`config.mk`:
```
export PLATFORM = asap7
export DESIGN_NAME = tlp_tx_arbiter
export DESIGN_NICKNAME = d
export VERILOG_FILES = /design/src/rtl/tlp_pkg.sv /design/src/rtl/tlp_fc_credit_counter.sv /design/src/rtl/tlp_tx_arbiter.sv
export SDC_FILE = /design/constraint.sdc
export NUM_CORES = 1
export LEC_CHECK = 0
export ABC_AREA = 1
export BUFFER_PORTS_ARGS = -buffer_cell BUFx4_ASAP7_75t_R
export CAP_MARGIN = 10
export CORE_MARGIN = 1.2
export CORE_UTILIZATION = 50
export CORNER = BC
export DETAILED_ROUTE_END_ITERATION = 6
export PLACE_DENSITY = 0.7
export RECOVER_POWER = 50
export SKIP_LAST_GASP = 1
export SLEW_MARGIN = 30
export SYNTH_ARGS = -nofsm -noshare
export SYNTH_HDL_FRONTEND = slang
export SYNTH_SLANG_ARGS = --single-unit
```
`constraint.sdc`:
```
# times in ps, capacitances in fF
create_clock -name clk -period 1330 [get_ports clk]
set_input_delay 133 -clock clk [delete_from_list [all_inputs] [get_ports clk]]
set_output_delay 133 -clock clk [all_outputs]
set_load 5 [all_outputs]
```
`src/rtl/tlp_pkg.sv`:
```
// ============================================================================
// Module   : tlp_pkg
// Purpose  : Shared definitions for the TLP transmit arbiter: TLP type
//            indices, FSM state encoding, credit counter widths and small
//            helper functions (data-credit need, round-robin pick).
// Revision : 1.0 - initial release
// ============================================================================
`default_nettype none

package tlp_pkg;

  // TLP type indices (bit positions in every per-type vector)
  localparam int TLP_P     = 0;
  localparam int TLP_NP    = 1;
  localparam int TLP_CPL   = 2;
  localparam int NUM_TYPES = 3;

  // Credit counter widths
  localparam int HDR_CR_W  = 8;
  localparam int DAT_CR_W  = 12;

  // Request / return field widths
  localparam int LEN_W     = 10;  // payload length in DW
  localparam int RET_W     = 8;   // data credits returned per cycle
  localparam int NEED_W    = 9;   // data credits needed by one TLP (max 256)

  typedef enum logic [0:0] {
    ST_IDLE  = 1'b0,
    ST_GRANT = 1'b1
  } arb_state_e;

  // Data credits consumed by one TLP. A zero length with payload encodes
  // the maximum 1024 DW, i.e. 256 credits.
  function automatic logic [NEED_W-1:0] data_need(input logic            has_data,
                                                  input logic [LEN_W-1:0] len);
    logic [LEN_W:0] rounded;
    rounded = {1'b0, len} + (LEN_W+1)'(3);
    if (!has_data) begin
      return '0;
    end
    if (len == '0) begin
      return NEED_W'(256);
    end
    return rounded[LEN_W:2];
  endfunction

  // One-hot round-robin pick: search starts at the type after 'last'.
  function automatic logic [NUM_TYPES-1:0] rr_pick(input logic [NUM_TYPES-1:0] elig,
                                                   input logic [1:0]           last);
    logic [NUM_TYPES-1:0] g;
    g = '0;
    case (last)
      2'd0: begin
        if      (elig[TLP_NP])  g = 3'b010;
        else if (elig[TLP_CPL]) g = 3'b100;
        else if (elig[TLP_P])   g = 3'b001;
      end
      2'd1: begin
        if      (elig[TLP_CPL]) g = 3'b100;
        else if (elig[TLP_P])   g = 3'b001;
        else if (elig[TLP_NP])  g = 3'b010;
      end
      default: begin
        if      (elig[TLP_P])   g = 3'b001;
        else if (elig[TLP_NP])  g = 3'b010;
        else if (elig[TLP_CPL]) g = 3'b100;
      end
    endcase
    return g;
  endfunction

endpackage : tlp_pkg

`default_nettype wire

```
`src/rtl/tlp_fc_credit_counter.sv`:
```
// ============================================================================
// Module   : tlp_fc_credit_counter
// Purpose  : Header and data flow-control credit counters for one TLP type.
//            Each cycle: cnt_next = cnt - debit + return, saturating at the
//            counter maximum. Debit never exceeds the count because the
//            arbiter only debits an eligible type.
// Ports    : clk, rst          - clock, synchronous active-high reset
//            hdr_debit_i       - consume one header credit
//            hdr_ret_i         - one header credit returned
//            dat_debit_i       - data credits consumed
//            dat_ret_i         - data credits returned
//            hdr_cnt_o/dat_cnt_o - current credit counts
// Revision : 1.0 - initial release
// ============================================================================
`default_nettype none

module tlp_fc_credit_counter
  import tlp_pkg::*;
#(
  parameter int HDR_INIT = 32,
  parameter int DAT_INIT = 256
) (
  input  logic                clk,
  input  logic                rst,
  input  logic                hdr_debit_i,
  input  logic                hdr_ret_i,
  input  logic [NEED_W-1:0]   dat_debit_i,
  input  logic [RET_W-1:0]    dat_ret_i,
  output logic [HDR_CR_W-1:0] hdr_cnt_o,
  output logic [DAT_CR_W-1:0] dat_cnt_o
);

  logic [HDR_CR_W-1:0] hdr_cnt_q, hdr_cnt_d;
  logic [DAT_CR_W-1:0] dat_cnt_q, dat_cnt_d;
  logic [HDR_CR_W:0]   hdr_sum;
  logic [DAT_CR_W:0]   dat_sum;

  // One extra bit holds the overflow; underflow cannot occur.
  always_comb begin
    hdr_sum = {1'b0, hdr_cnt_q} - (HDR_CR_W+1)'(hdr_debit_i) + (HDR_CR_W+1)'(hdr_ret_i);
    dat_sum = {1'b0, dat_cnt_q} - (DAT_CR_W+1)'(dat_debit_i) + (DAT_CR_W+1)'(dat_ret_i);
    hdr_cnt_d = hdr_sum[HDR_CR_W] ? '1 : hdr_sum[HDR_CR_W-1:0];
    dat_cnt_d = dat_sum[DAT_CR_W] ? '1 : dat_sum[DAT_CR_W-1:0];
  end

  always_ff @(posedge clk) begin
    if (rst) begin
      hdr_cnt_q <= HDR_CR_W'(HDR_INIT);
      dat_cnt_q <= DAT_CR_W'(DAT_INIT);
    end else begin
      hdr_cnt_q <= hdr_cnt_d;
      dat_cnt_q <= dat_cnt_d;
    end
  end

  assign hdr_cnt_o = hdr_cnt_q;
  assign dat_cnt_o = dat_cnt_q;

endmodule : tlp_fc_credit_counter

`default_nettype wire

```
`src/rtl/tlp_tx_arbiter.sv`:
```
// ============================================================================
// Module   : tlp_tx_arbiter
// Purpose  : Credit-aware transmit arbiter for posted, non-posted and
//            completion TLPs. A type is eligible when it requests and has
//            one header credit plus enough data credits. The winner is
//            granted (one-hot, registered) until the datapath reports
//            tlp_done; credits are debited on the grant edge.
// Ports    : clk, rst          - clock, synchronous active-high reset
//            req_valid_i[2:0]  - request per type (P, NP, CPL)
//            req_len_i[29:0]   - payload length in DW, 10 bits per type
//            req_has_data_i    - TLP carries payload, per type
//            tlp_done_i        - last beat of the granted TLP
//            hdr_cr_ret_i      - one header credit returned, per type
//            dat_cr_ret_i      - data credits returned, 8 bits per type
//            grant_o           - one-hot grant
//            busy_o            - a TLP is in flight
//            cr_stall_o        - type requesting but blocked by credits
// Config   : TLP_ARB_CPL_PRIO_EN - when defined, an eligible completion
//            always wins and P/NP round-robin between themselves.
// Revision : 1.0 - initial release
// ============================================================================
`default_nettype none

module tlp_tx_arbiter
  import tlp_pkg::*;
#(
  parameter int HDR_CR_INIT = 32,
  parameter int DAT_CR_INIT = 256
) (
  input  logic                       clk,
  input  logic                       rst,
  input  logic [NUM_TYPES-1:0]       req_valid_i,
  input  logic [NUM_TYPES*LEN_W-1:0] req_len_i,
  input  logic [NUM_TYPES-1:0]       req_has_data_i,
  input  logic                       tlp_done_i,
  input  logic [NUM_TYPES-1:0]       hdr_cr_ret_i,
  input  logic [NUM_TYPES*RET_W-1:0] dat_cr_ret_i,
  output logic [NUM_TYPES-1:0]       grant_o,
  output logic                       busy_o,
  output logic [NUM_TYPES-1:0]       cr_stall_o
);

  arb_state_e                          state_q, state_d;
  logic [NUM_TYPES-1:0]                grant_q, grant_d;
  logic                                busy_q, busy_d;
  logic [NUM_TYPES-1:0]                cr_stall_q;
  logic [1:0]                          last_q, last_d;

  logic [NUM_TYPES-1:0][HDR_CR_W-1:0]  hdr_cnt;
  logic [NUM_TYPES-1:0][DAT_CR_W-1:0]  dat_cnt;
  logic [NUM_TYPES-1:0][NEED_W-1:0]    need;
  logic [NUM_TYPES-1:0][NEED_W-1:0]    dat_debit;
  logic [NUM_TYPES-1:0]                hdr_debit;
  logic [NUM_TYPES-1:0]                eligible;
  logic [NUM_TYPES-1:0]                win;
  logic [1:0]                          win_idx;

  // --------------------------------------------------------------------------
  // Per-type credit check and counters
  // --------------------------------------------------------------------------
  for (genvar t = 0; t < NUM_TYPES; t++) begin : g_type
    assign need[t]     = data_need(req_has_data_i[t], req_len_i[LEN_W*t +: LEN_W]);
    assign eligible[t] = req_valid_i[t] && (hdr_cnt[t] != '0) &&
                         (dat_cnt[t] >= DAT_CR_W'(need[t]));

    tlp_fc_credit_counter #(
      .HDR_INIT (HDR_CR_INIT),
      .DAT_INIT (DAT_CR_INIT)
    ) u_cnt (
      .clk         (clk),
      .rst         (rst),
      .hdr_debit_i (hdr_debit[t]),
      .hdr_ret_i   (hdr_cr_ret_i[t]),
      .dat_debit_i (dat_debit[t]),
      .dat_ret_i   (dat_cr_ret_i[RET_W*t +: RET_W]),
      .hdr_cnt_o   (hdr_cnt[t]),
      .dat_cnt_o   (dat_cnt[t])
    );
  end : g_type

  // --------------------------------------------------------------------------
  // Winner selection
  // --------------------------------------------------------------------------
  always_comb begin
    win = '0;
`ifdef TLP_ARB_CPL_PRIO_EN
    // CPL pre-empts the rotation; P/NP rotate with CPL masked out.
    if (eligible[TLP_CPL]) begin
      win = 3'b100;
    end else begin
      win = rr_pick({1'b0, eligible[TLP_NP:TLP_P]}, last_q);
    end
`else
    win = rr_pick(eligible, last_q);
`endif
    win_idx = win[TLP_NP] ? 2'd1 : (win[TLP_CPL] ? 2'd2 : 2'd0);
  end

  // --------------------------------------------------------------------------
  // FSM next state, grant and credit debit
  // --------------------------------------------------------------------------
  always_comb begin
    state_d   = state_q;
    grant_d   = grant_q;
    busy_d    = busy_q;
    last_d    = last_q;
    hdr_debit = '0;
    dat_debit = '0;
    case (state_q)
      ST_IDLE: begin
        if (|win) begin
          state_d   = ST_GRANT;
          grant_d   = win;
          busy_d    = 1'b1;
          hdr_debit = win;
          for (int i = 0; i < NUM_TYPES; i++) begin
            dat_debit[i] = win[i] ? need[i] : '0;
          end
`ifdef TLP_ARB_CPL_PRIO_EN
          if (!win[TLP_CPL]) begin
            last_d = win_idx;
          end
`else
          last_d = win_idx;
`endif
        end
      end
      ST_GRANT: begin
        if (tlp_done_i) begin
          state_d = ST_IDLE;
          grant_d = '0;
          busy_d  = 1'b0;
        end
      end
      default: begin
        state_d = ST_IDLE;
        grant_d = '0;
        busy_d  = 1'b0;
      end
    endcase
  end

  always_ff @(posedge clk) begin
    if (rst) begin
      state_q    <= ST_IDLE;
      grant_q    <= '0;
      busy_q     <= 1'b0;
      cr_stall_q <= '0;
      last_q     <= 2'(TLP_CPL);  // search begins at P after reset
    end else begin
      state_q    <= state_d;
      grant_q    <= grant_d;
      busy_q     <= busy_d;
      cr_stall_q <= req_valid_i & ~eligible;
      last_q     <= last_d;
    end
  end

  assign grant_o    = grant_q;
  assign busy_o     = busy_q;
  assign cr_stall_o = cr_stall_q;

endmodule : tlp_tx_arbiter

`default_nettype wire
```
`asap7_excerpts/config.mk`:
```
# Some lines of asap7/config.mk
# A value set with ?= is a default, which the design's own settings replace.
export DONT_USE_CELLS          = *x1p*_ASAP7* *xp*_ASAP7*
export DONT_USE_CELLS          += SDF* ICG*
export PLACE_DENSITY ?= 0.60
export MIN_ROUTING_LAYER       ?= M2
export MIN_CLK_ROUTING_LAYER   ?= M4
export MAX_ROUTING_LAYER       ?= M7
```
`asap7_excerpts/tech.lef`:
```
# Some lines of asap7/lef/asap7_tech_1x_201209.lef
LAYER M1
  TYPE ROUTING ;
  DIRECTION VERTICAL ;
  PITCH 0.036 ;
  WIDTH 0.018 ;
END M1
LAYER M2
  TYPE ROUTING ;
  DIRECTION HORIZONTAL ;
  WIDTH 0.018 ;
  PITCH 0.045 0.036 ;
END M2
LAYER M3
  TYPE ROUTING ;
  DIRECTION VERTICAL ;
  PITCH 0.036 ;
  WIDTH 0.018 ;
END M3
LAYER M4
  TYPE ROUTING ;
  DIRECTION HORIZONTAL ;
  PITCH 0.048 ;
  WIDTH 0.024 ;
END M4
LAYER M5
  TYPE ROUTING ;
  DIRECTION VERTICAL ;
  PITCH 0.048 ;
  WIDTH 0.024 ;
END M5
LAYER M6
  TYPE ROUTING ;
  DIRECTION HORIZONTAL ;
  PITCH 0.064 ;
  WIDTH 0.032 ;
END M6
LAYER M7
  TYPE ROUTING ;
  DIRECTION VERTICAL ;
  PITCH 0.064 ;
  WIDTH 0.032 ;
  TYPE ROUTING ;
  DIRECTION VERTICAL ;
END M7
# Some lines of asap7/lef/asap7sc7p5t_28_R_1x_220121a.lef
SITE asap7sc7p5t
  CLASS CORE ;
  SIZE 0.054 BY 0.270 ;
END asap7sc7p5t
```
`asap7_excerpts/setRC.tcl`:
```
# Some lines of asap7/setRC.tcl
# Resistance in kohm and capacitance in fF, per um of wire. Final timing uses extracted values instead.
set_layer_rc -layer M2 -resistance 4.62311E-02 -capacitance 1.84542E-01
set_layer_rc -layer M3 -resistance 3.63251E-02 -capacitance 1.53955E-01
set_layer_rc -layer M4 -resistance 2.03083E-02 -capacitance 1.89434E-01
set_layer_rc -layer M5 -resistance 1.93005E-02 -capacitance 1.71593E-01
set_layer_rc -layer M6 -resistance 1.18619E-02 -capacitance 1.76146E-01
set_layer_rc -layer M7 -resistance 1.25311E-02 -capacitance 1.47030E-01
set_wire_rc -signal -resistance 3.23151E-02 -capacitance 1.73323E-01
set_wire_rc -clock -resistance 5.13971E-02 -capacitance 1.44549E-01
```
`asap7_excerpts/cells.lib`:
```
/* Excerpt of the cell library that the flow read, with its values unchanged. It holds, for a
   selection of cell families, the type with the most instances after synthesis of run 1. It also
   covers part of the worst setup path after layout of run 1. Delay tables are given for some arcs
   of that path, cut to the rows and columns near its slews and loads. Of an arc's conditions, only
   those that set its delay on the path are kept. Further tables are examples, with their first few
   index points only. Units and nominal conditions, the same in each file, are given once.
   Everything else is left out. */
/* asap7/lib/NLDM/asap7sc7p5t_AO_RVT_FF_nldm_211120.lib.gz */
library (asap7sc7p5t_AO_RVT_FF_nldm_211120) {
  delay_model : table_lookup;
  capacitive_load_unit (1,ff);
  leakage_power_unit : "1pW";
  time_unit : "1ps";
  voltage_unit : "1V";
  input_threshold_pct_fall : 50;
  input_threshold_pct_rise : 50;
  nom_temperature : 0;
  nom_voltage : 0.77;
  output_threshold_pct_fall : 50;
  output_threshold_pct_rise : 50;
  slew_lower_threshold_pct_fall : 10;
  slew_lower_threshold_pct_rise : 10;
  slew_upper_threshold_pct_fall : 90;
  slew_upper_threshold_pct_rise : 90;
  operating_conditions (PVT_0P77V_0C) {
    process : 1;
    temperature : 0;
    voltage : 0.77;
  }
  lu_table_template (delay_template_7x7_x1) {
    variable_1 : input_net_transition;
    variable_2 : total_output_net_capacitance;
  }
  cell (AOI21x1_ASAP7_75t_R) {
    area : 0.11664;
    leakage_power () {
      value : 80.7926;
    }
    pin (Y) {
      direction : output;
      function : "(!A1 * !B) + (!A2 * !B)";
      timing () {
        related_pin : "A2";
        timing_sense : negative_unate;
        timing_type : combinational;
        cell_fall (delay_template_7x7_x1) {
          index_1 ("10, 20");
          index_2 ("0.72, 1.44");
          values ( \
            "6.92913, 8.51255", \
            "8.257, 10.0469" \
          );
        }
      }
    }
    pin (A1) {
      direction : input;
      capacitance : 1.23979;
      rise_capacitance : 1.22328;
      fall_capacitance : 1.23979;
    }
    pin (A2) {
      direction : input;
      capacitance : 1.08977;
      rise_capacitance : 1.08884;
      fall_capacitance : 1.08977;
    }
    pin (B) {
      direction : input;
      capacitance : 1.24162;
      rise_capacitance : 1.24162;
      fall_capacitance : 1.23913;
    }
  }
}
/* asap7/lib/NLDM/asap7sc7p5t_INVBUF_RVT_FF_nldm_220122.lib.gz */
library (asap7sc7p5t_INVBUF_RVT_FF_nldm_211120) {
  lu_table_template (delay_template_7x7_x1) {
    variable_1 : input_net_transition;
    variable_2 : total_output_net_capacitance;
  }
  cell (BUFx4_ASAP7_75t_R) {
    area : 0.10206;
    pin (Y) {
      direction : output;
      function : "A";
      timing () {
        related_pin : "A";
        timing_sense : positive_unate;
        timing_type : combinational;
        cell_fall (delay_template_7x7_x1) {
          index_1 ("5, 10");
          index_2 ("2.88, 5.76, 11.52");
          values ( \
            "18.9473, 21.5124, 25.7711", \
            "20.4529, 23.065, 27.3391" \
          );
        }
      }
    }
    pin (A) {
      direction : input;
      capacitance : 0.581966;
      rise_capacitance : 0.581966;
      fall_capacitance : 0.581489;
    }
  }
  cell (INVx1_ASAP7_75t_R) {
    area : 0.04374;
    leakage_power () {
      value : 32.6162;
    }
    pin (Y) {
      direction : output;
      function : "!A";
    }
    pin (A) {
      direction : input;
      capacitance : 0.683716;
      rise_capacitance : 0.683678;
      fall_capacitance : 0.683716;
    }
  }
}
/* asap7/lib/NLDM/asap7sc7p5t_OA_RVT_FF_nldm_211120.lib.gz */
library (asap7sc7p5t_OA_RVT_FF_nldm_211120) {
  lu_table_template (delay_template_7x7_x1) {
    variable_1 : input_net_transition;
    variable_2 : total_output_net_capacitance;
  }
  cell (OAI21x1_ASAP7_75t_R) {
    area : 0.11664;
    pin (Y) {
      direction : output;
      function : "(!A1 * !A2) + (!B)";
      timing () {
        related_pin : "A1";
        timing_sense : negative_unate;
        timing_type : combinational;
        cell_rise (delay_template_7x7_x1) {
          index_1 ("5, 10, 20, 40");
          index_2 ("2.88, 5.76, 11.52");
          values ( \
            "13.247, 20.5936, 35.1885", \
            "14.7337, 22.0504, 36.7651", \
            "17.9575, 25.3339, 39.8842", \
            "23.2044, 31.831, 46.4458" \
          );
        }
      }
    }
    pin (A1) {
      direction : input;
      capacitance : 1.23921;
      rise_capacitance : 1.23921;
      fall_capacitance : 1.22492;
    }
    pin (A2) {
      direction : input;
      capacitance : 1.07892;
      rise_capacitance : 1.07761;
      fall_capacitance : 1.07892;
    }
    pin (B) {
      direction : input;
      capacitance : 1.37889;
      rise_capacitance : 1.37827;
      fall_capacitance : 1.37889;
    }
  }
}
/* asap7/lib/NLDM/asap7sc7p5t_SIMPLE_RVT_FF_nldm_211120.lib.gz */
library (asap7sc7p5t_SIMPLE_RVT_FF_nldm_250407) {
  lu_table_template (delay_template_7x7) {
    variable_1 : input_net_transition;
    variable_2 : total_output_net_capacitance;
  }
  cell (FAx1_ASAP7_75t_R) {
    area : 0.20412;
    pin (CON) {
      direction : output;
      function : "(!A * !B) + (!A * !CI) + (!B * !CI)";
      timing () {
        related_pin : "B";
        timing_sense : negative_unate;
        timing_type : combinational;
        when : "(!A * CI)";
        cell_rise (delay_template_7x7) {
          index_1 ("10, 20, 40");
          index_2 ("2.88, 5.76, 11.52");
          values ( \
            "27.7432, 42.5337, 71.8352", \
            "30.7468, 45.6211, 74.9843", \
            "36.9912, 51.918, 81.3386" \
          );
        }
      }
    }
    pin (SN) {
      direction : output;
      function : "(A * B * !CI) + (A * !B * CI) + (!A * B * CI) + (!A * !B * !CI)";
    }
    pin (A) {
      direction : input;
      capacitance : 2.04328;
      rise_capacitance : 2.04328;
      fall_capacitance : 2.0414;
    }
    pin (B) {
      direction : input;
      capacitance : 2.24198;
      rise_capacitance : 2.23871;
      fall_capacitance : 2.24198;
    }
    pin (CI) {
      direction : input;
      capacitance : 1.65129;
      rise_capacitance : 1.64904;
      fall_capacitance : 1.65129;
    }
  }
  cell (NAND2x1_ASAP7_75t_R) {
    area : 0.08748;
    cell_leakage_power : 73.0228;
    leakage_power () {
      value : 73.0228;
    }
    pin (Y) {
      direction : output;
      function : "(!A) + (!B)";
      timing () {
        related_pin : "B";
        timing_sense : negative_unate;
        timing_type : combinational;
        cell_rise (delay_template_7x7) {
          index_1 ("10, 20, 40");
          index_2 ("0.72, 1.44, 2.88, 5.76");
          values ( \
            "7.80387, 9.91639, 13.8902, 21.6295", \
            "10.0462, 12.84, 17.2648, 25.0184", \
            "13.3297, 16.99, 22.7989, 31.8865" \
          );
        }
      }
    }
    pin (A) {
      direction : input;
      capacitance : 1.07898;
      rise_capacitance : 1.07898;
      fall_capacitance : 1.04531;
    }
    pin (B) {
      direction : input;
      capacitance : 1.08055;
      rise_capacitance : 1.07894;
      fall_capacitance : 1.08055;
    }
  }
  cell (NOR2x1_ASAP7_75t_R) {
    area : 0.08748;
    cell_leakage_power : 45.8729;
    leakage_power () {
      value : 45.8729;
    }
    pin (Y) {
      direction : output;
      function : "(!A * !B)";
    }
    pin (A) {
      direction : input;
      capacitance : 1.08944;
      rise_capacitance : 1.05275;
      fall_capacitance : 1.08944;
    }
    pin (B) {
      direction : input;
      capacitance : 1.10419;
      rise_capacitance : 1.10419;
      fall_capacitance : 1.10223;
    }
  }
}
/* asap7/lib/NLDM/asap7sc7p5t_SEQ_RVT_FF_nldm_220123.lib */
library (asap7sc7p5t_SEQ_RVT_FF_nldm_220123) {
  power_lut_template (passive_power_template_7x1) {
    variable_1 : input_transition_time;
  }
  cell (DFFHQNx1_ASAP7_75t_R) {
    area : 0.2916;
    leakage_power () {
      value : 150.698;
    }
    pin (QN) {
      direction : output;
      function : "IQN";
    }
    pin (CLK) {
      direction : input;
      capacitance : 0.52201;
      rise_capacitance : 0.517449;
      fall_capacitance : 0.52201;
      internal_power () {
        when : "(!D * !QN)";
        fall_power (passive_power_template_7x1) {
          index_1 ("5, 10");
          values ( \
            "0.729938, 0.724046" \
          );
        }
      }
    }
    pin (D) {
      direction : input;
      capacitance : 0.62135;
      rise_capacitance : 0.62135;
      fall_capacitance : 0.619256;
    }
    ff (IQN,IQNN) {
      clocked_on : "CLK";
      next_state : "!D";
    }
  }
}
```
# After elaboration in Yosys (flattened, before gate mapping)
# Cells that the tools add are included.
# Widths: inputs -> output; s select.
# totals
regBits,70
in_bits,66
word_cells,115
# op_classes
add_sub_neg,15
magnitude_cmp,3
n_eq_ne,3
muxes,52
n_bitwise,3
reduce_logical,22
# op_table
operator,n
$mux 9,15
$mux 27,2
$add 13x8->13,3
$sub 12x9->13,3
$ge 12x9->1,3
$mux 12,3
$add 10x2->11 const B,3
$logic_not 10->1,3
$mux 3,10
$add 9x1->9,3
$sub 8x1->9,3
$mux 8,3
$reduce_bool 8->1,3
$pmux 3 s2,2
$reduce_or 2->1,6
$mux 1,11
$mux 2,4
$logic_and 1x1->1,6
$ne 2x2->1 const B,2
$pmux 1 s2,2
$reduce_and 2->1,2
$and 3x3->3,1
$not 3->3,1
$reduce_or 3->1,1
other kinds (3),3

# Longest topological paths before layout
# Gate-level depths: netlist of run 1.
# depth
word_depth,17
ltp_mapped,33
ltp_nobuf,32

# Modules after synthesis
# Synthesis of run 1 repeated with hierarchy kept, for this count alone.
# hier_totals
hier_cells,1150
hier_area_um2,127.560
# modules_own_cells
mod,instances,cells_per_inst,area_per_inst_um2,seq_area_each_um2
tlp_fc_credit_counter,3,239,28.344,5.832
tlp_tx_arbiter,1,433,42.530,2.916

# Least setup slack after synthesis of run 1
# OpenSTA, ideal clock, no wires.
# synth_timing
path_type,input to register
start,input port req_len_i[14]
end,register g_type[1].u_cnt.dat_cnt_q[11]
setup_ps,15.4
t_arrival_ps,638.5
t_required_ps,1314.6
path_slack_ps,676.0
path_stages,32
cell_sequence,BUFx6f -> NAND2x2 -> INVx2 -> NAND2x2 -> NOR2x2 -> NOR2x2 -> NOR2x2 -> NAND2x1 -> INVx2 -> AO21x1 -> OAI21x1 -> NAND2x1 -> AOI21x1 -> NAND2x1 -> OAI21x1 -> NAND2x2 -> INVx2 -> AND3x1 -> FAx1 -> INVx1 -> FAx1 -> OA21x2 -> AO21x1 -> AO221x1 -> OA21x2 -> AND2x2 -> OA22x2 -> NAND3x1 -> AOI21x1 -> NAND2x2 -> BUFx12f -> AOI21x1
# synth_via
elab_chain_cells,17
word_cells_on_any_way,23
# synth_rtl
item,line_no,rtl
start: declaration,tlp_tx_arbiter.sv:33,"input logic [NUM_TYPES*LEN_W-1:0] req_len_i,"
branches (longest 3 deep; another with $add 10x2->11),-,
$mux 9 (*),tlp_pkg.sv:44,return rounded[LEN_W:2];
$mux 9 (*),tlp_pkg.sv:41,if (len == '0) begin
$ge 12x9->1,tlp_tx_arbiter.sv:64,(dat_cnt[t] >= DAT_CR_W'(need[t]));
$logic_and 1x1->1,tlp_tx_arbiter.sv:63,assign eligible[t] = req_valid_i[t] && (hdr_cnt[t] != '0) &&
$mux 2,tlp_pkg.sv:61,else if (elig[TLP_NP]) g = 3'b010;
$mux 2,tlp_pkg.sv:60,else if (elig[TLP_P]) g = 3'b001;
$mux 3,tlp_pkg.sv:59,if (elig[TLP_CPL]) g = 3'b100;
$pmux 3 s2,tlp_pkg.sv:52,case (last)
$reduce_or 3->1 or $mux 9 (tied branches),"tlp_tx_arbiter.sv:111, tlp_tx_arbiter.sv:117",
$mux 27 (*),tlp_tx_arbiter.sv:111,if (|win) begin
$mux 27 (*),tlp_tx_arbiter.sv:109,case (state_q)
$sub 12x9->13 (*),tlp_fc_credit_counter.sv:41,"dat_sum = {1'b0, dat_cnt_q} - (DAT_CR_W+1)'(dat_debit_i) + (DAT_CR_W+1)'(dat_ret_i);"
$add 13x8->13 (*),tlp_fc_credit_counter.sv:41,
$mux 12 (*),tlp_fc_credit_counter.sv:43,dat_cnt_d = dat_sum[DAT_CR_W] ? '1 : dat_sum[DAT_CR_W-1:0];
end signal: assignment,tlp_fc_credit_counter.sv:49,dat_cnt_q <= DAT_CR_W'(DAT_INIT);
end signal: assignment,tlp_fc_credit_counter.sv:52,dat_cnt_q <= dat_cnt_d;
end: declaration,tlp_fc_credit_counter.sv:34,"logic [DAT_CR_W-1:0] dat_cnt_q, dat_cnt_d;"
# Every way passes the cells marked *. The select of a mux whose other input is x is not followed.
# A chain may end at the register's enable or synchronous reset.

# Worst setup path in the final report of run 1
# layout_timing
start,input port req_len_i[2]
end,register g_type[1].u_cnt.dat_cnt_q[2]
# layout_via
elab_chain_cells,17
word_cells_on_any_way,23
# layout_rtl
item,line_no,rtl
branches (longest 3 deep; another with $add 10x2->11),-,
$mux 9 (*),tlp_pkg.sv:44,
$mux 9 (*),tlp_pkg.sv:41,
$ge 12x9->1 (*),tlp_tx_arbiter.sv:64,
$logic_and 1x1->1 (*),tlp_tx_arbiter.sv:63,
$mux 1,tlp_pkg.sv:56,else if (elig[TLP_P]) g = 3'b001;
$mux 3,tlp_pkg.sv:55,else if (elig[TLP_CPL]) g = 3'b100;
$mux 3,tlp_pkg.sv:54,if (elig[TLP_NP]) g = 3'b010;
$pmux 3 s2 (*),tlp_pkg.sv:52,
$reduce_or 3->1,tlp_tx_arbiter.sv:111,
$mux 27 (*),tlp_tx_arbiter.sv:111,
$mux 27 (*),tlp_tx_arbiter.sv:109,
$sub 12x9->13 (*),tlp_fc_credit_counter.sv:41,
$add 13x8->13 (*),tlp_fc_credit_counter.sv:41,
$mux 12 (*),tlp_fc_credit_counter.sv:43,
# Marks and branches as above.

# The excerpt's cells in the synthesized netlist of run 1
# synth_cells_by_type
cell_type,n,total_area_um2
INVx1,169,7.392
NAND2x1,119,10.410
AOI21x1,108,12.597
NOR2x1,90,7.873
DFFHQNx1,70,20.412
OAI21x1,57,6.648
FAx1,30,6.124
types not in the excerpt (32),356,44.367
all cells,999,115.824

# Worst setup path after layout of run 1, arc by arc
# Loads are pin plus wire capacitance. Wire resistance can move a delay away from a plain table lookup.
# layout_launch
path_type,input to register
input_arrival_ps,133.0
# layout_arcs
cell_type,pins,edges,wire_delay_in_ps,input_slew_ps,load_cap_fF,arc_delay_ps
BUFx4,A to Y,fall to fall,0.1,0.2,3.26,17.8
NAND2x1,A to Y,fall to rise,0.2,9.8,1.25,10.8
NOR2x1,A to Y,rise to fall,0.1,12.9,10.95,32.4
NAND2x1,A to Y,fall to rise,2.1,62.7,4.61,35.8
NOR2x2,B to Y,rise to fall,0.3,44.4,1.12,10.8
NAND2x1,B to Y,fall to rise,0.1,12.1,2.48,13.4
NAND2x1,A to Y,rise to fall,0.1,20.0,5.36,18.0
NAND2x1,B to Y,fall to rise,0.4,29.2,2.00,16.7
AOI21x1,A1 to Y,rise to fall,0.1,25.7,3.80,18.2
NAND2x1,B to Y,fall to rise,0.5,25.1,1.19,12.8
AOI21x1,A2 to Y,rise to fall,0.1,14.3,1.35,8.9
OAI21x1,A1 to Y,fall to rise,0.1,12.6,5.36,21.2
[... 7 more ...],-,-,-,-,-,-
INVx1,A to Y,rise to fall,0.1,28.8,2.32,14.3
FAx1,B to CON,fall to rise,0.2,18.4,3.29,32.3
OA21x2,A2 to Y,rise to rise,0.2,53.2,0.71,23.3
AO21x1,A1 to Y,rise to rise,0.1,7.7,1.62,15.5
AO221x1,B2 to Y,rise to rise,0.1,13.0,0.70,18.1
OA21x2,B to Y,rise to rise,0.1,9.5,1.89,17.8
AND2x2,A to Y,rise to rise,0.1,10.2,0.73,14.4
OA22x2,B1 to Y,rise to rise,0.1,6.3,3.41,20.4
NAND3x1,C to Y,rise to fall,0.3,15.7,1.21,9.2
AOI21x1,A2 to Y,fall to rise,0.1,13.6,2.31,13.7
NAND2x2,B to Y,rise to fall,0.2,19.3,15.06,22.3
AOI21x1,A2 to Y,fall to rise,3.5,41.9,0.74,13.4
# layout_capture
t_arrival_ps,739.9
t_required_ps,1362.9
path_slack_ps,623.0

==> impl_metrics.tcl, run 1 <==
set metrics [dict create \
    power.density_nw_per_um2 7160 \
    endpoint_kind "flip-flop" \
    placed_cell_area_um2 125 \
    worst_pin_slew_ps 102 \
    synthesis.area_um2 116 \
    n_antenna_cell 0 \
    rsz0062_at_grt "no" \
    wire_per_inst_um 1.67 \
    outcome "finished clean" \
    port_buffers 72 \
    cp.depth 30 \
    cts_made_buffers 9 \
    track_usage_pct 8.16 \
    path_class "input port to flip-flop" \
    grt_overflow_total 0 \
    critPathMaxFanout 11 \
    power.leakage_uw 0.0791 \
    hold_depth 2 \
    vias 7843 \
    r2r_end "g_type[0].u_cnt.dat_cnt_o[11]" \
    async_flop_share_pct 0 \
    area_growth_pct 8.37 \
    insertion_delay_ps 48 \
    hold_viol 0 \
    die_w_um 17.6 \
    avgSynthCellArea_um2 0.116 \
    r2r_slack_ps 767 \
    via_per_inst 6.64 \
    cts_tree "built" \
    whs_endpoint "last_q[0]" \
    ant_nets 0 \
    drc 0 \
    register_area_um2 20.4 \
    ios 73 \
    dr.first_iter.drc_count 122 \
    cts_setup_buffers 0 \
    finalSetupViolations 0 \
    dr.pass1.iters 6 \
    grt_max_degree 35 \
    setup_slack_ps 623 \
    netlist.area_leader.share_pct 17.6 \
    multi_input_area_um2 84.9 \
    finalCritPeriodShare_pct 53.2 \
    maxSlewViolCount 0 \
    final_cell_area_um2 126 \
    peakVddDrop_mv 2.14 \
    synth_top_cells_by_area "DFFHQNx1 18%, AOI21x1 11%, NAND2x1 9.0%, XOR2x2 8.7%, NOR2x1 6.8%" \
    ctsResizeCount 0 \
    max_cap_violations 0 \
    clk_path_buf_depth 2 \
    coreArea_um2 225 \
    yosysMostFrequentCell "INVx1" \
    ys_types 39 \
    seq_area_frac_synth_pct 17.6 \
    gp_congestion 0.557 \
    finalSetupTns_ps 0 \
    critical_path.top_delay_family "simple AND/OR/NAND/NOR gates" \
    root_buffer "BUFx4" \
    grt_pass1_wl_um 3370 \
    yosys_warnings 1 \
    worst_path_most_repeated_cell "NAND2x1" \
    cp-start-kind "input port" \
    rr_worst_depth 27 \
    drive_above_1_share_pct 27.0 \
    fin_skew_ps 3.47 \
    max_freq_mhz 1410 \
    cts.sinks 70 \
    initial_core_util_pct 51.4 \
    post-place-ws_ps 618 \
    worstPathRequired_ps 1363 \
    min-delay-start "last_q[0]" \
    wirelength_um 1970 \
    post-route-min-period_ps 707 \
    synth.largest_area_cell "DFFHQNx1" \
    path_buf_inv 3 \
    rows 55 \
    dp_hpwl_um 1670 \
    syn_nets 1095 \
    ys.flop_type "DFFHQNx1" \
    synth_cells 999 \
    grt_pass1_vias 7694 \
    reg2reg_from "g_type[2].u_cnt.dat_cnt_o[2]" \
    nNetsFinal 1162 \
    htree_levels 3 \
    slowest_stage "FAx1" \
    worstPathArrival_ps 740 \
    die_y_um 17.6 \
    dieArea_um2 310 \
    clk_pin_slew_ps 17 \
    worstHoldPathType "flip-flop to flip-flop" \
    nFillCells 1269 \
    finish.utilization_pct 55.7 \
    ys_ff_latch 70 \
    max_stage_delay_ps 41 \
    holdBufCountCts 0 \
    yosys-top-cells-count "169 x INVx1, 119 x NAND2x1, 108 x AOI21x1" \
    relSlewSlack_pct 68.2 \
]
state kept, by name (all words and copies together), names as in the netlist:
register                flops
g_type.u_cnt.dat_cnt_o     36
g_type.u_cnt.hdr_cnt_o     24
cr_stall_o                  3
grant_o                     3
last_q                      2
busy_o                      1
state_q                     1
where the power goes:
| group | switching (uW) | internal, uW |
|---|---|---|
| Sequential | 43.9 | 142 |
| Clock | 29.8 | 22.8 |
| Combinational | 332 | 328 |
worst register-to-register path, delay by kind of cell, from the launching register on:
kind | cells | stage delay, ps
AO/OA/AOI/OAI | 12 | 166
adder cells (fa/ha/maj) | 3 | 98
flip-flops | 1 | 50
AND/OR/NAND/NOR | 7 | 119
buffers and inverters | 4 | 96
XOR/XNOR | 1 | 21
metrics by stage:
| step | total power (uW) | std cells | hold WS (ps) |
|---|---|---|---|
| 6_report | 899 | 1181 | 47.0 |
| 5_1_grt | 937 | 1181 | 48.8 |
| 4_1_cts | 906 | 1181 | 47.0 |
| 3_5_place_dp | 853 | 1165 | 46.3 |
| 3_3_place_gp | 851 | 1163 | 45.9 |
| 2_1_floorplan | 801 | 999 | 44.8 |
kinds of logic after synthesis:
family                     Yosys count  synth area share (%)
and+or+nand+nor                    373                  33.2
AOI/OAI and AO/OA                  249                  24.2
buffers and inverters              196                  8.53
xor gates and xnor gates            79                  10.9
DFF                                 70                  17.6
adders and majority gates           32                  5.51
routing by layer:
metal  routed length, um  global-route usage [%]  up-vias  part of all wire, %
M7                     0                       0        -                    0
M6                     0                       0        0                    0
M5                    41                    1.60        0                  2.1
M4                   127                    2.03       41                  6.4
M3                   969                    16.6      260                   49
M2                   830                    19.3     4289                   42
M1                     -                       -     3253                    -
layout make-up:
| type | instances | area share (%) |
|---|---|---|
| timing repair buffer | 74 | 6.09 |
| clock buffer | 13 | 1.03 |
| multi-input combinational | 733 | 67.6 |
| sequential | 70 | 16.3 |
| tap | 110 | 2.56 |
| inverter | 178 | 6.27 |
| clock inverter | 3 | 0.174 |
cell usage in the layout, fill, tap and decap left out, drive strengths merged, types with 4 or more instances in the layout:
| cell | Yosys | layout |
|---|---|---|
| AND2 | 43 | 43 |
| AND3 | 27 | 27 |
| AND4 | 4 | 4 |
| AO21 | 31 | 31 |
| AOI21 | 108 | 108 |
| AOI22 | 7 | 7 |
| BUF | 18 | 87 |
| DFFHQN | 70 | 70 |
| FA | 30 | 30 |
| INV | 178 | 181 |
| NAND2 | 134 | 134 |
| NAND3 | 35 | 35 |
| NOR2 | 105 | 105 |
| NOR3 | 8 | 8 |
| OA21 | 36 | 36 |
| OAI21 | 57 | 57 |
| OR2 | 5 | 5 |
| OR4 | 5 | 5 |
| XNOR2 | 16 | 16 |
| XOR2 | 63 | 63 |
worst max-delay path by stage:
stage                  start                             to  slack (ps)
6_report        req_len_i[2]   g_type[1].u_cnt.dat_cnt_o[2]         623
5_1_grt         req_len_i[2]  g_type[0].u_cnt.dat_cnt_o[11]         596
4_1_cts        req_len_i[13]   g_type[1].u_cnt.dat_cnt_o[2]         670
3_5_place_dp   req_len_i[13]  g_type[1].u_cnt.dat_cnt_o[11]         618
3_3_place_gp   req_len_i[13]  g_type[1].u_cnt.dat_cnt_o[11]         618
2_1_floorplan  req_len_i[14]  g_type[1].u_cnt.dat_cnt_o[11]         676
(Power assumes the default switching activity.)
==> inputs of run 2 (changes only) <==
--- a/config.mk
+++ b/config.mk
@@ -5,14 +5,14 @@
 export SDC_FILE = /design/constraint.sdc
 export NUM_CORES = 1
 export LEC_CHECK = 0
-export ABC_AREA = 1
+export ABC_AREA = 0
 export BUFFER_PORTS_ARGS = -buffer_cell BUFx4_ASAP7_75t_R
 export CAP_MARGIN = 10
 export CORE_MARGIN = 1.2
 export CORE_UTILIZATION = 50
 export CORNER = BC
 export DETAILED_ROUTE_END_ITERATION = 6
-export PLACE_DENSITY = 0.7
+export PLACE_DENSITY = 0.73
 export RECOVER_POWER = 50
 export SKIP_LAST_GASP = 1
 export SLEW_MARGIN = 30
==> constraint.sdc (replaced) <==
# times in ps, capacitances in fF
create_clock -name clk -period 590 [get_ports clk]
set_input_delay 59 -clock clk [delete_from_list [all_inputs] [get_ports clk]]
set_output_delay 59 -clock clk [all_outputs]
set_load 5 [all_outputs]
==> run 2 against run 1 <==
  * The run now ends with negative setup slack unresolved
  * Clock power grew to 3.8 times the previous value
  * Largest power group unchanged
  * Sequential power is 110% higher
  * Worst hold slack got worse by 22 ps
  * Register-to-register slack lost 770 ps
  * Die area shrank 5.1%
  * Via count rose by 11%
  * Critical path type unchanged
  * Largest cell class unchanged
  * Synthesized cell count down 11%
==> impl_metrics.tcl, run 2 <==
set metrics [dict create \
    final_cell_area_um2 137 \
    most-common-layout-cells "178 x BUFx3, 104 x INVx1, 81 x XNOR2x2" \
    busiest_layer "M2" \
    area_growth_pct 26.1 \
    yosys_warnings 1 \
    critical_path.top_delay_family "compound AO/OA/AOI/OAI gates" \
    grt_util_m3_pct 19.6 \
    holdBufCountCts 0 \
    yosys-top-cells-count "107 x INVx1, 81 x XNOR2x2, 70 x DFFHQNx1" \
    path_class "input port to flip-flop" \
    slowest_stage "FAx1" \
    max_stage_delay_ps 45 \
    use_m4_pct 2.04 \
    avgSynthCellArea_um2 0.122 \
    port_buffers 72 \
    n_antenna_cell 0 \
    clk_pin_slew_ps 19 \
    nFillCells 1149 \
    grt_pass1_vias 8187 \
    ys_types 46 \
    worstPathRequired_ps 625 \
    violations "negative setup slack" \
    maxSlewViolCount 0 \
    cp-start-kind "input port" \
    fin_skew_ps 3.20 \
    holdWs_ps 24.9 \
    swShare_pct 37.3 \
    total_power_uw 2200 \
    power.density_nw_per_um2 16000 \
    largest_reg_flops 36 \
    dieArea_um2 294 \
    gp_congestion 0.584 \
    grt_pass1_wl_um 3700 \
    synth_top_cells_by_area "DFFHQNx1 19%, XNOR2x2 12%, FAx1 5.6%, AOI21x1 5.4%, AO21x1 4.5%" \
    power_frac_clock_pct 9.0 \
    die_w_um 17.2 \
    setup_slack_ps -16.1 \
    coreArea_um2 214 \
    p_int_uw 1380 \
    grt_overflow_total 0 \
    max_cap_violations 0 \
    synth_cells 890 \
    ant_nets 0 \
    netlist.area_leader.share_pct 18.7 \
    seq_area_frac_synth_pct 18.7 \
    clk_path_buf_depth 2 \
    ys.flop_type "DFFHQNx1" \
    switchingPower_uw 820 \
    final_common_cell "BUFx3" \
    synthesis.area_um2 109 \
    via_per_inst 7.06 \
    post-route-min-period_ps 606 \
    peakVddDrop_mv 4.02 \
    vias 8711 \
    path_buf_inv 4 \
    rsz0062_at_grt "yes" \
    seqPwrFrac_pct 18.0 \
    placed_cell_area_um2 131 \
    die_y_um 17.2 \
    power.leakage_uw 0.0974 \
    outcome "complete, but fails checks" \
    cts_made_buffers 9 \
    endpoint_kind "flip-flop" \
    dp_hpwl_um 1750 \
    worstPathArrival_ps 641 \
    nNetsFinal 1217 \
    hold_viol 0 \
    critPathMaxFanout 7 \
    power_frac_comb_pct 72.9 \
    max_freq_mhz 1650 \
    root_buffer "BUFx4" \
    wirelength_um 2240 \
    ys_ff_latch 70 \
    synth.largest_area_cell "DFFHQNx1" \
    async_flop_share_pct 0 \
    grt_use_m2_pct 21.1 \
    grt_max_degree 47 \
    relSlewSlack_pct 37.1 \
    finalCritPeriodShare_pct 103 \
    dr.first_iter.drc_count 124 \
    ios 73 \
    rows 54 \
    drive_above_1_share_pct 50.8 \
    cts.sinks 70 \
    finalSetupViolations 23 \
    track_usage_pct 9.21 \
    insertion_delay_ps 49 \
    htree_levels 3 \
    worstHoldPathType "input port to flip-flop" \
    yosysMostFrequentCell "INVx1" \
    wire_per_inst_um 1.81 \
    drc 0 \
    cts_tree "built" \
    dr.pass1.iters 4 \
    worst_pin_slew_ps 201 \
    initial_core_util_pct 50.9 \
    syn_nets 986 \
]
-- run 2: what timing repair did --
action,in CTS,in global routing
endpoints found under the setup margin,34,35
pin swaps,56,32
cloned,3,1
gates resized for setup,20,20
setup buffers,13,10
-- run 2: cells by family (layout without fill, tap and decap cells) --
family	count (synthesis)	after routing	share of synthesized area [%]
DFF	70	70	18.7
xor gates and xnor gates	97	97	14.3
AOI/OAI and AO/OA	234	236	25.2
adders and majority gates	64	64	9.72
and+or+nand+nor	271	271	24.2
buffers and inverters	154	388	7.92
-- run 2: worst paths after layout --
check	start	to	slack (ps)	cells after the start
max reg2reg	g_type[2].u_cnt.dat_cnt_o[1]	g_type[0].u_cnt.dat_cnt_o[11]	-3	25
max	req_len_i[22]	g_type[0].u_cnt.dat_cnt_o[11]	-16	28
min reg2reg	busy_o	busy_o	46	2
min	req_valid_i[1]	cr_stall_o[1]	25	2
-- run 2: final cells by class --
class | instances | area (um^2) | area share [%]
timing repair buffer | 264 | 25.3 | 18.4
sequential | 70 | 20.4 | 14.9
multi-input combinational | 668 | 80.9 | 58.9
clock inverter | 1 | 0.0729 | 0.0531
clock buffer | 15 | 2.73 | 1.99
inverter | 108 | 4.84 | 3.52
tap | 108 | 3.15 | 2.29
-- run 2: per-layer routing --
layer  vias up  part of all wire (%)  wire, um
M1        3501                     -         -
M2        4774                    40       889
M3         377                    51      1140
M4          59                   7.5       168
M5           0                   2.1        47
M6           0                     0         0
M7           -                     0         0
-- run 2: power by group through the flow --
stage	combinational (uW)	clock (uW)	sequential, uW
floorplan	1300	0	376
global placement	1530	0	403
detailed placement	1540	0	404
CTS	1570	200	396
global route	1660	205	402
finish	1600	198	397
-- run 2: metrics by stage --
stage / util (%) / instances / setup TNS, ps / setup WS (ps)
detailed placement: 61.2 / 1191 / -2246 / -74.1
global route: 64.1 / 1234 / -569 / -29.6
CTS: 63.4 / 1223 / -88.2 / -11.6
global placement: 61.2 / 1191 / -2165 / -70.6
floorplan: - / 890 / -1399 / -88.6
finish: 64.1 / 1234 / -270 / -16.1
